$ cat config.mk
export PLATFORM = ihp-sg13g2
export DESIGN_NAME = vga_timing_gen
export DESIGN_NICKNAME = d
export VERILOG_FILES = /design/src/rtl/vga_timing_gen.sv
export SDC_FILE = /design/constraint.sdc
export NUM_CORES = 1
export LEC_CHECK = 0
export BUFFER_PORTS_ARGS = -buffer_cell sg13g2_buf_2
export CAP_MARGIN = 0
export CORE_MARGIN = 20
export CORE_UTILIZATION = 55
export CTS_CLUSTER_SIZE = 5
export DETAILED_ROUTE_END_ITERATION = 10
export HOLD_SLACK_MARGIN = 0.08
export PLACE_DENSITY = 0.89
export SYNTH_ARGS = -nofsm -noshare
export SYNTH_HDL_FRONTEND = slang
export SYNTH_SLANG_ARGS = --single-unit
$ cat constraint.sdc
create_clock -name clk -period 3.3 [get_ports clk]
set_clock_uncertainty 0.15 [all_clocks]
set_input_delay 0.33 -clock clk [delete_from_list [all_inputs] [get_ports clk]]
set_output_delay 0.33 -clock clk [all_outputs]
set_load 0.01 [all_outputs]
$ cat src/rtl/vga_timing_gen.sv
// vga_timing_gen: parametrised raster timing generator (pixel divider, x/y counters, syncs, line/frame pulses).
// Define VGA_TIMING_FRAME_CNT_EN to build the completed-frame counter; otherwise frame_count is tied to 0.
module vga_timing_gen #(
    parameter int H_DISPLAY  = 640,
    parameter int H_FRONT    = 16,
    parameter int H_SYNC     = 96,
    parameter int H_BACK     = 48,
    parameter int V_DISPLAY  = 480,
    parameter int V_FRONT    = 10,
    parameter int V_SYNC     = 2,
    parameter int V_BACK     = 33,
    parameter int CLK_DIV    = 2,
    parameter bit H_SYNC_POL = 1'b0,
    parameter bit V_SYNC_POL = 1'b0,
    parameter int CNT_W      = 10,
    parameter int FRAME_W    = 16
) (
    input  logic               clk,
    input  logic               reset,
    input  logic               en,
    output logic               p_tick,
    output logic [CNT_W-1:0]   x,
    output logic [CNT_W-1:0]   y,
    output logic               video_on,
    output logic               hsync,
    output logic               vsync,
    output logic               line_start,
    output logic               frame_start,
    output logic [FRAME_W-1:0] frame_count
);
    localparam int H_TOTAL = H_DISPLAY + H_FRONT + H_SYNC + H_BACK;
    localparam int V_TOTAL = V_DISPLAY + V_FRONT + V_SYNC + V_BACK;
    localparam int DIV_W   = (CLK_DIV > 1) ? $clog2(CLK_DIV) : 1;
    localparam logic [DIV_W-1:0] DIV_LAST = DIV_W'(CLK_DIV - 1);
    localparam logic [CNT_W-1:0] H_LAST   = CNT_W'(H_TOTAL - 1);
    localparam logic [CNT_W-1:0] V_LAST   = CNT_W'(V_TOTAL - 1);
    localparam logic [CNT_W-1:0] H_VIS    = CNT_W'(H_DISPLAY);
    localparam logic [CNT_W-1:0] V_VIS    = CNT_W'(V_DISPLAY);
    localparam logic [CNT_W-1:0] HS_FIRST = CNT_W'(H_DISPLAY + H_FRONT);
    localparam logic [CNT_W-1:0] HS_LAST  = CNT_W'(H_DISPLAY + H_FRONT + H_SYNC - 1);
    localparam logic [CNT_W-1:0] VS_FIRST = CNT_W'(V_DISPLAY + V_FRONT);
    localparam logic [CNT_W-1:0] VS_LAST  = CNT_W'(V_DISPLAY + V_FRONT + V_SYNC - 1);

    if (CLK_DIV < 1 || H_DISPLAY < 1 || H_FRONT < 1 || H_SYNC < 1 || H_BACK < 1 ||
        V_DISPLAY < 1 || V_FRONT < 1 || V_SYNC < 1 || V_BACK < 1 ||
        H_TOTAL > (1 << CNT_W) || V_TOTAL > (1 << CNT_W)) begin : g_bad_params
        $error("vga_timing_gen: illegal timing parameters");
    end

    logic [DIV_W-1:0] div_cnt;
    logic [CNT_W-1:0] nx;
    logic [CNT_W-1:0] ny;
    logic             wrap_frame;

    // pixel enable and the coordinates the next pixel tick will load
    always_comb begin
        p_tick     = en && (div_cnt == DIV_LAST);
        nx         = (x == H_LAST) ? '0 : x + 1'b1;
        ny         = (x == H_LAST) ? ((y == V_LAST) ? '0 : y + 1'b1) : y;
        wrap_frame = p_tick && (nx == '0) && (ny == '0);
    end

    // divider, counters and decodes of the next x/y so outputs stay coherent with x/y
    always_ff @(posedge clk) begin
        if (!reset) begin
            div_cnt     <= '0;
            x           <= H_LAST;
            y           <= V_LAST;
            video_on    <= 1'b0;
            hsync       <= ~H_SYNC_POL;
            vsync       <= ~V_SYNC_POL;
            line_start  <= 1'b0;
            frame_start <= 1'b0;
        end else begin
            line_start  <= p_tick && (nx == '0);
            frame_start <= wrap_frame;
            if (p_tick) begin
                div_cnt  <= '0;
                x        <= nx;
                y        <= ny;
                video_on <= (nx < H_VIS) && (ny < V_VIS);
                hsync    <= (nx >= HS_FIRST && nx <= HS_LAST) ? H_SYNC_POL : ~H_SYNC_POL;
                vsync    <= (ny >= VS_FIRST && ny <= VS_LAST) ? V_SYNC_POL : ~V_SYNC_POL;
            end else if (en) begin
                div_cnt <= div_cnt + 1'b1;
            end
        end
    end

`ifdef VGA_TIMING_FRAME_CNT_EN
    // completed-frame counter, bumped together with frame_start
    always_ff @(posedge clk) begin
        if (!reset)
            frame_count <= '0;
        else if (wrap_frame)
            frame_count <= frame_count + 1'b1;
    end
`else
    assign frame_count = '0;
`endif
endmodule
== Word-level counts from Yosys, hierarchy flattened ==
Index checks and enable logic that the tools add are counted.

* Multiplexer cells: 5
* Reductions and logical operators: 9
* $add $sub $neg: 3
* Equal/unequal tests: 2
* Order comparisons: 6
* Bitwise logic cells: 1

{| class="wikitable"
|+ Operator list
! operator !! count
|-
| two-way mux 10 bit || 3
|-
| adder 10 x 1 -> 10 bit, second input constant || 2
|-
| == test 10 bit, second input constant || 2
|-
| zero test 10 bit || 2
|-
| >= comparator 10 bit, second input constant || 1
|-
| >= comparator 10 x 9 -> 1 bit, second input constant || 1
|-
| less-or-equal comparator 10 bit, second input constant || 1
|-
| less-or-equal comparator 10 x 9 -> 1 bit, second input constant || 1
|-
| < comparator 10 bit, second input constant || 1
|-
| < comparator 10 x 9 -> 1 bit, second input constant || 1
|-
| logical AND 1 bit || 6
|-
| two-way mux 1 bit || 2
|-
| OR reduction 2 bit || 1
|-
| adder 1 bit, second input constant || 1
|-
| inverter 1 bit || 1
|}

* Output and inout port bits: 42
* Input bits: 3
* Register bits after elaboration: 26

== Longest topological paths before layout ==
Gate-level depths: netlist of the first run.

* Depth after elaboration: 6
* Gate-level depth with buffers: 7
* Depth with buffers taken out: 6

== Least setup slack after synthesis of the first run ==
Ideal clock, no wire load.

* Path type: reg-to-reg
* Start: register x[2]
* End: register vsync
* Buffers on the path: 0
* Setup slack: 1799 ps
* Arrival time: 1225 ps
* Required time: 3024 ps
* Library setup time: 126 ps
* Stages on the path, launching flop included: 7
* Cells stage by stage: dfrbpq_1 nand4_1 nor4_2 and3_1 nor3_2 nor4_2 o21ai_1

* Cells in the longest elaborated chain, start to end: 5

{| class="wikitable"
|+ RTL lines
! element !! line !! text
|-
| start: declaration || 22 || <nowiki>output logic [CNT_W-1:0] x,</nowiki>
|-
| start signal: assignment || 79 || <nowiki>x <= nx;</nowiki>
|-
| == test 10 bit * || 59 || <nowiki>ny = (x == H_LAST) ? ((y == V_LAST) ? '0 : y + 1'b1) : y;</nowiki>
|-
| two-way mux 10 bit * || 59 ||
|-
| >= comparator 10 x 9 -> 1 bit or less-or-equal comparator 10 x 9 -> 1 bit (tied branches) || 83 || <nowiki>vsync <= (ny >= VS_FIRST && ny <= VS_LAST) ? V_SYNC_POL : ~V_SYNC_POL;</nowiki>
|-
| logical AND 1 bit * || 83 ||
|-
| two-way mux 1 bit * || 83 ||
|-
| end signal: assignment || 71 || <nowiki>vsync <= ~V_SYNC_POL;</nowiki>
|-
| end signal: assignment || 83 ||
|-
| end: declaration || 26 || <nowiki>output logic vsync,</nowiki>
|}

Mark *: on every way between the ends. The rest lies on a longest branch, timed or not.
A chain may end at the register's enable or synchronous reset.

== Final worst setup path of the first run ==
* Start: register x[2]
* End: register video_on

* Cells in the longest elaborated chain, start to end: 4

{| class="wikitable"
|+ RTL lines
! element !! line !! text
|-
| adder 10 x 1 -> 10 bit or == test 10 bit (tied branches) || 58, 59 ||
|-
| two-way mux 10 bit, on equally long branches || 58, 59 ||
|-
| < comparator 10 bit or < comparator 10 x 9 -> 1 bit (tied branches) || 81 || <nowiki>video_on <= (nx < H_VIS) && (ny < V_VIS);</nowiki>
|-
| logical AND 1 bit * || 81 ||
|-
| end signal: assignment || 81 ||
|-
| end: declaration || 24 || <nowiki>output logic video_on,</nowiki>
|}

Marked as above.

==> results of run 1 <==
[final cells by class]
class	instances	area, µm²	area share, %
multi-input combinational	135	1380	40.2
sequential	26	1270	37.0
timing repair buffer	41	348	10.1
tie	42	305	8.85
clock buffer	5	72.6	2.11
inverter	9	49.0	1.42
clock inverter	2	10.9	0.316
[routing by layer]
| layer | vias to the layer above | track usage [%] |
|---|---|---|
| Metal2 | 634 | 16.7 |
| Metal3 | 48 | 9.89 |
| Metal4 | 0 | 0 |
| Metal5 | - | 0 |
| Metal1 | 768 | - |
[registers in the layout, indices dropped and copies added, names as in the netlist]
| signal | flops |
|---|---|
| vsync | 1 |
| x | 10 |
| frame_start | 1 |
| hsync | 1 |
| video_on | 1 |
| div_cnt | 1 |
| y | 10 |
| line_start | 1 |
[cell usage in the layout (no fill, tap or decap)]
cell type / synthesis / final
mux2_1: 1 / 1
nand4_1: 11 / 11
nor2b_1: 1 / 1
and4_1: 3 / 3
tiehi: 1 / 26
and4_2: 1 / 1
nand3_1: 8 / 8
tielo: 1 / 16
nand2_2: 1 / 1
nand3b_1: 2 / 2
and3_1: 3 / 3
a22oi_1: 1 / 1
a21oi_1: 9 / 9
buf_4: 0 / 5
dfrbpq_1: 26 / 26
and2_1: 14 / 14
buf_2: 3 / 28
nand2b_1: 5 / 5
or3_1: 2 / 2
inv_1: 9 / 11
nor3_2: 1 / 1
a21o_1: 3 / 3
xnor2_1: 10 / 10
o21ai_1: 11 / 11
buf_1: 24 / 13
nand2_1: 15 / 15
nor4_1: 6 / 6
nor4_2: 2 / 2
xor2_1: 2 / 2
a221oi_1: 1 / 1
nor3_1: 9 / 9
nor2_1: 12 / 12
nor2_2: 1 / 1
[power by group through the flow]
| stage | registers (mW) | logic (mW) | clock network (mW) |
|---|---|---|---|
| after floorplan | 0.439 | 0.0769 | 0 |
| after global placement | 0.438 | 0.100 | 0 |
| after detailed placement | 0.439 | 0.102 | 0 |
| after CTS | 0.433 | 0.103 | 0.131 |
| after global routing | 0.434 | 0.115 | 0.142 |
| final | 0.433 | 0.104 | 0.128 |
[cells by family (layout without fill, tap and decap cells)]
| logic type | Yosys count | in the layout | share of synthesized area [%] |
|---|---|---|---|
| AND/OR/NAND/NOR | 97 | 97 | 32.4 |
| buffers and inverters | 36 | 57 | 8.57 |
| flip-flops | 26 | 26 | 43.6 |
| AO/OA/AOI/OAI | 25 | 25 | 8.38 |
| XOR/XNOR | 12 | 12 | 5.96 |
| other | 2 | 42 | 0.497 |
| multiplexers | 1 | 1 | 0.621 |
[worst max path at each step]
| stage | depth (start not counted) | endpoint | slack [ns] | start |
|---|---|---|---|---|
| detailed placement | 6 | video_on | 1.59 | x[2] |
| global placement | 6 | video_on | 1.64 | x[2] |
| CTS | 6 | video_on | 1.58 | x[2] |
| global route | 6 | video_on | 1.36 | x[0] |
| finish | 6 | video_on | 1.55 | x[2] |
| floorplan | 6 | vsync | 1.80 | x[2] |
==> impl_metrics.py, run 1 <==
metrics = {
    "drt": {
        "vias": 1450,
        "metal3_length_um": 2470,
        "wl_metal4_um": 223,
        "drt_iter0_drc": 138,
        "top_layer": "Metal4",
        "first_pass_iters": 4,
        "antenna_left": 0,
        "wire_per_inst_um": 21.6,
        "drc_errors": 0,
        "finalWirelength_um": 5620,
        "wl_metal2_um": 2930,
        "routed_via_density": 5.58,
    },
    "floorplanning": {
        "coreArea_um2": 4930,
        "chipWidth_um": 113,
        "die_area_um2": 12700,
        "nWellTaps": 0,
        "die_h_um": 113,
        "start_util_pct": 59.3,
        "rows": 18,
        "ios": 45,
    },
    "sta": {
        "drv_fanout": 0,
        "rsz0062_at_grt": "no",
        "period_minus_slack_ns": 1.75,
        "hold_viol": 0,
        "setup_viol": 0,
        "drv_slew": 0,
        "setup-tns-final_ns": 0,
        "period_share_pct": 53.0,
        "setup_slack_ns": 1.55,
        "fin_hold_ws_ns": 0.159,
        "worst-slew-pin-transition_ns": 0.399,
        "slew_headroom_pct": 84.1,
        "fmax_mhz": 571,
    },
    "clock_tree": {
        "cts_sinks": 26,
        "ctsResizeCount": 0,
        "clkLatencyLatePin_ns": 0.20,
        "cts_setup_buffers": 0,
        "numCtsBuffers": 5,
        "cts_hold_buf": 0,
        "cts_tree": "done",
        "clock_path_buffers": 2,
        "htree_levels": 2,
        "cts-root-buf": "buf_4",
        "path_clk_slew_ns": 0.05,
    },
    "worst_hold_path": {
        "min_from": "reset",
        "min_to": "x[1]",
        "holdPathStages": 2,
        "hold_path_class": "in2reg",
    },
    "pwr": {
        "swShare_pct": 21.6,
        "p_leak_nw": 109,
        "power_frac_seq_pct": 65.1,
        "clkPwrFrac_pct": 19.2,
        "power_frac_comb_pct": 15.7,
        "power.total_mw": 0.665,
        "power_density_nw_per_um2": 193,
        "internal_power_mw": 0.522,
        "ir_drop_v": 0.00122,
        "p_sw_mw": 0.144,
    },
    "finish": {
        "nets": 263,
        "n_antenna_cell": 0,
        "final_layout_size_suffix_gt1_share_pct": 15.0,
        "fill_cells": 243,
        "design_area_um2": 3440,
        "area_delta_synth_final_pct": 17.8,
        "finalNonFillerCells": 260,
        "fin_util_pct": 69.8,
    },
    "placement": {
        "port_buffers": 28,
        "dpl_cell_area_um2": 3360,
        "dp_slack_ns": 1.59,
        "place_congestion": 0.501,
        "placed_cells": 253,
        "hpwl_um": 4550,
    },
    "worst_setup_path": {
        "cp-end-kind": "register",
        "crit_family": "simple AND/OR/NAND/NOR gates",
        "worst_setup_path_start_kind": "register",
        "r2r_cells": 6,
        "r2r_end": "video_on",
        "worst-setup-path-type": "reg2reg",
        "crit_required_ns": 3.21,
        "r2r_slack_ns": 1.55,
        "arrival_ns": 1.66,
        "cpPeakStageDelay_ns": 0.38,
        "path_common_cell": "nand4_1",
        "worst-path-max-fanout": 8,
        "path_cells": "nand4_1 > nor4_2 > nand2b_1 > and2_1 > nand4_1 > o21ai_1",
        "r2r_start": "x[2]",
        "crit_slowest_cell": "nor4_2",
        "path_buf_inv": 0,
    },
    "global_routing": {
        "grt_max_degree": 9,
        "grtUsageTotal_pct": 6.43,
        "grt_pass1_vias": 1427,
        "antenna_found_initial": 0,
        "grt_pass1_wl_um": 8890,
        "grt_remaining_overflow": 0,
    },
    "logic_synthesis": {
        "ys_ff_latch": 26,
        "syn_area_um2": 2920,
        "ys_seq_area_share_pct": 43.6,
        "syn_area_per_cell_um2": 14.7,
        "yosys.area.top_type": "dfrbpq_1",
        "synth_cell_types": 32,
        "synth_top_area_share_pct": 43.6,
        "synth.top_cells.by_area": "dfrbpq_1 (44%), buf_1 (6.0%), xnor2_1 (5.0%)",
        "yosysMostFrequentCell": "dfrbpq_1",
        "ys.flop_type": "dfrbpq_1",
        "synth_common_cells": "dfrbpq_1 (26), buf_1 (24), nand2_1 (15)",
        "yosys_warnings": 1,
        "netlist_instances": 199,
    },
    "run": {
        "maxCapViolations": 0,
    },
    "status": {
        "status": "finished, final reports clean",
    },
}
(Power assumes the default switching activity.)
==> inputs of run 2 (changes only) <==
- CORE_UTILIZATION: 55 -> 54
- PLACE_DENSITY: 0.89 -> 0.87
- clock period: 3.3 -> 1.81 ns (I/O delays scaled with it)
==> run 2 against run 1 <==
Global-route usage fell by 0.46 points. Combinational power up 83%. Maximum frequency rose by 9.6%. Sequential share of layout area is 0.42 points lower. Worst setup slack worse by 1.3 ns. First-iteration DRC count shrank 4.3%. Core utilization up 0.34 points.
==> impl_metrics.py, run 2 (synthesized netlist as in run 1, its figures left out) <==
metrics = {
    "status": {
        "status": "finished, final reports clean",
    },
    "worst_setup_path": {
        "path_common_cell": "nor4_2",
        "path_cells": "nand4_1 > nor4_2 > a21oi_1 > nor3_2 > nor4_2 > o21ai_1",
        "crit_required_ns": 1.72,
        "path_buf_inv": 0,
        "cp-end-kind": "register",
        "arrival_ns": 1.50,
        "worst-setup-path-type": "reg2reg",
        "crit_slowest_cell": "nor4_2",
        "crit_family": "simple AND/OR/NAND/NOR gates",
        "worst_setup_path_start_kind": "register",
        "worst-path-max-fanout": 8,
        "cpPeakStageDelay_ns": 0.34,
    },
    "sta": {
        "drv_fanout": 0,
        "period_share_pct": 88.2,
        "setup_viol": 0,
        "setup_slack_ns": 0.214,
        "fmax_mhz": 626,
        "slew_headroom_pct": 87.5,
        "period_minus_slack_ns": 1.60,
        "rsz0062_at_grt": "no",
        "drv_slew": 0,
        "setup-tns-final_ns": 0,
        "hold_viol": 0,
        "fin_hold_ws_ns": 0.143,
        "worst-slew-pin-transition_ns": 0.313,
    },
    "run": {
        "maxCapViolations": 0,
    },
    "clock_tree": {
        "ctsResizeCount": 0,
        "clock_path_buffers": 2,
        "numCtsBuffers": 5,
        "htree_levels": 2,
        "clkLatencyLatePin_ns": 0.19,
        "cts_tree": "done",
        "cts_sinks": 26,
        "path_clk_slew_ns": 0.04,
        "cts-root-buf": "buf_4",
    },
    "global_routing": {
        "grt_max_degree": 9,
        "grt_remaining_overflow": 0,
        "grt_pass1_vias": 1402,
        "top_usage_layer": "Metal2",
        "grtUsageTotal_pct": 5.97,
        "grtUsagemetal4_pct": 0.266,
        "antenna_found_initial": 0,
        "use_metal3_pct": 8.81,
        "grt_pass1_wl_um": 8500,
        "use_metal2_pct": 15.7,
    },
    "drt": {
        "wl_metal2_um": 3050,
        "vias": 1402,
        "antenna_left": 0,
        "finalWirelength_um": 5390,
        "first_pass_iters": 4,
        "metal3_length_um": 2210,
        "wl_metal4_um": 129,
        "wire_per_inst_um": 20.5,
        "routed_via_density": 5.33,
        "drt_iter0_drc": 132,
        "drc_errors": 0,
    },
    "floorplanning": {
        "die_area_um2": 12900,
        "nWellTaps": 0,
        "die_h_um": 114,
        "ios": 45,
        "start_util_pct": 58.9,
        "chipWidth_um": 114,
        "rows": 18,
        "coreArea_um2": 4960,
    },
    "placement": {
        "dpl_cell_area_um2": 3370,
        "place_congestion": 0.482,
        "hpwl_um": 4360,
        "port_buffers": 28,
        "dp_slack_ns": 0.239,
    },
    "pwr": {
        "p_leak_nw": 106,
        "power.total_mw": 1.20,
        "power_density_nw_per_um2": 344,
        "ir_drop_v": 0.00246,
    },
    "finish": {
        "reg_top3": "x (10), y (10)",
        "design_area_um2": 3480,
        "final_layout_size_suffix_gt1_share_pct": 14.8,
        "area_delta_synth_final_pct": 19.2,
        "fill_cells": 265,
        "n_antenna_cell": 0,
        "nets": 266,
        "mostFrequentLayoutCells": "buf_2 (28), dfrbpq_1 (26), tiehi (26)",
        "final_common_cell": "buf_2",
    },
    "worst_hold_path": {
        "hold_path_class": "reg2reg",
    },
}
==> run 2: layout make-up <==
cell class	instances	area, µm²	area share, %
Timing Repair Buffer	44	388	11.1
Inverter	9	49.0	1.41
Multi-Input combinational cell	135	1380	39.7
Clock inverter	2	10.9	0.312
Clock buffer	5	72.6	2.08
Sequential cell	26	1270	36.6
Tie cell	42	305	8.75
==> run 2: through the flow <==
stage                     util (%)  cells
after floorplan                  -    239
after global placement        67.8    254
after detailed placement      67.8    254
after CTS                     70.2    263
after global routing          70.2    263
final                         70.2    263
==> run 2: what timing repair did <==
item	in CTS	in global routing
setup endpoints to repair	0	0
hold buffers	2	0
hold endpoints to repair	5	0
setup buffers	0	0
==> run 2: metal layers <==
layer   part of all wire (%)  vias up
Metal3                    41       25
Metal4                   2.4        0
Metal5                     0        -
Metal1                     -      774
Metal2                    57      603
==> run 2: tightest hold or removal path, delay by kind of cell, from the launching register on <==
family	cells	cell delay [ns]
AOI/OAI and AO/OA	1	0.04
DFF	1	0.18
and+or+nand+nor	1	0.04
==> run 2: power by group <==
part	switching, mW	internal, mW
logic	0.114	0.0762
registers	0.0180	0.774
clock network	0.112	0.105
==> run 2: worst paths after layout <==
kind         slack (ns)        to  cells after the start      from
max reg2reg        0.21     vsync                      6      y[1]
min reg2reg        0.14  video_on                      2  video_on
max                0.21     vsync                      6      y[1]
min                0.14  video_on                      2  video_on
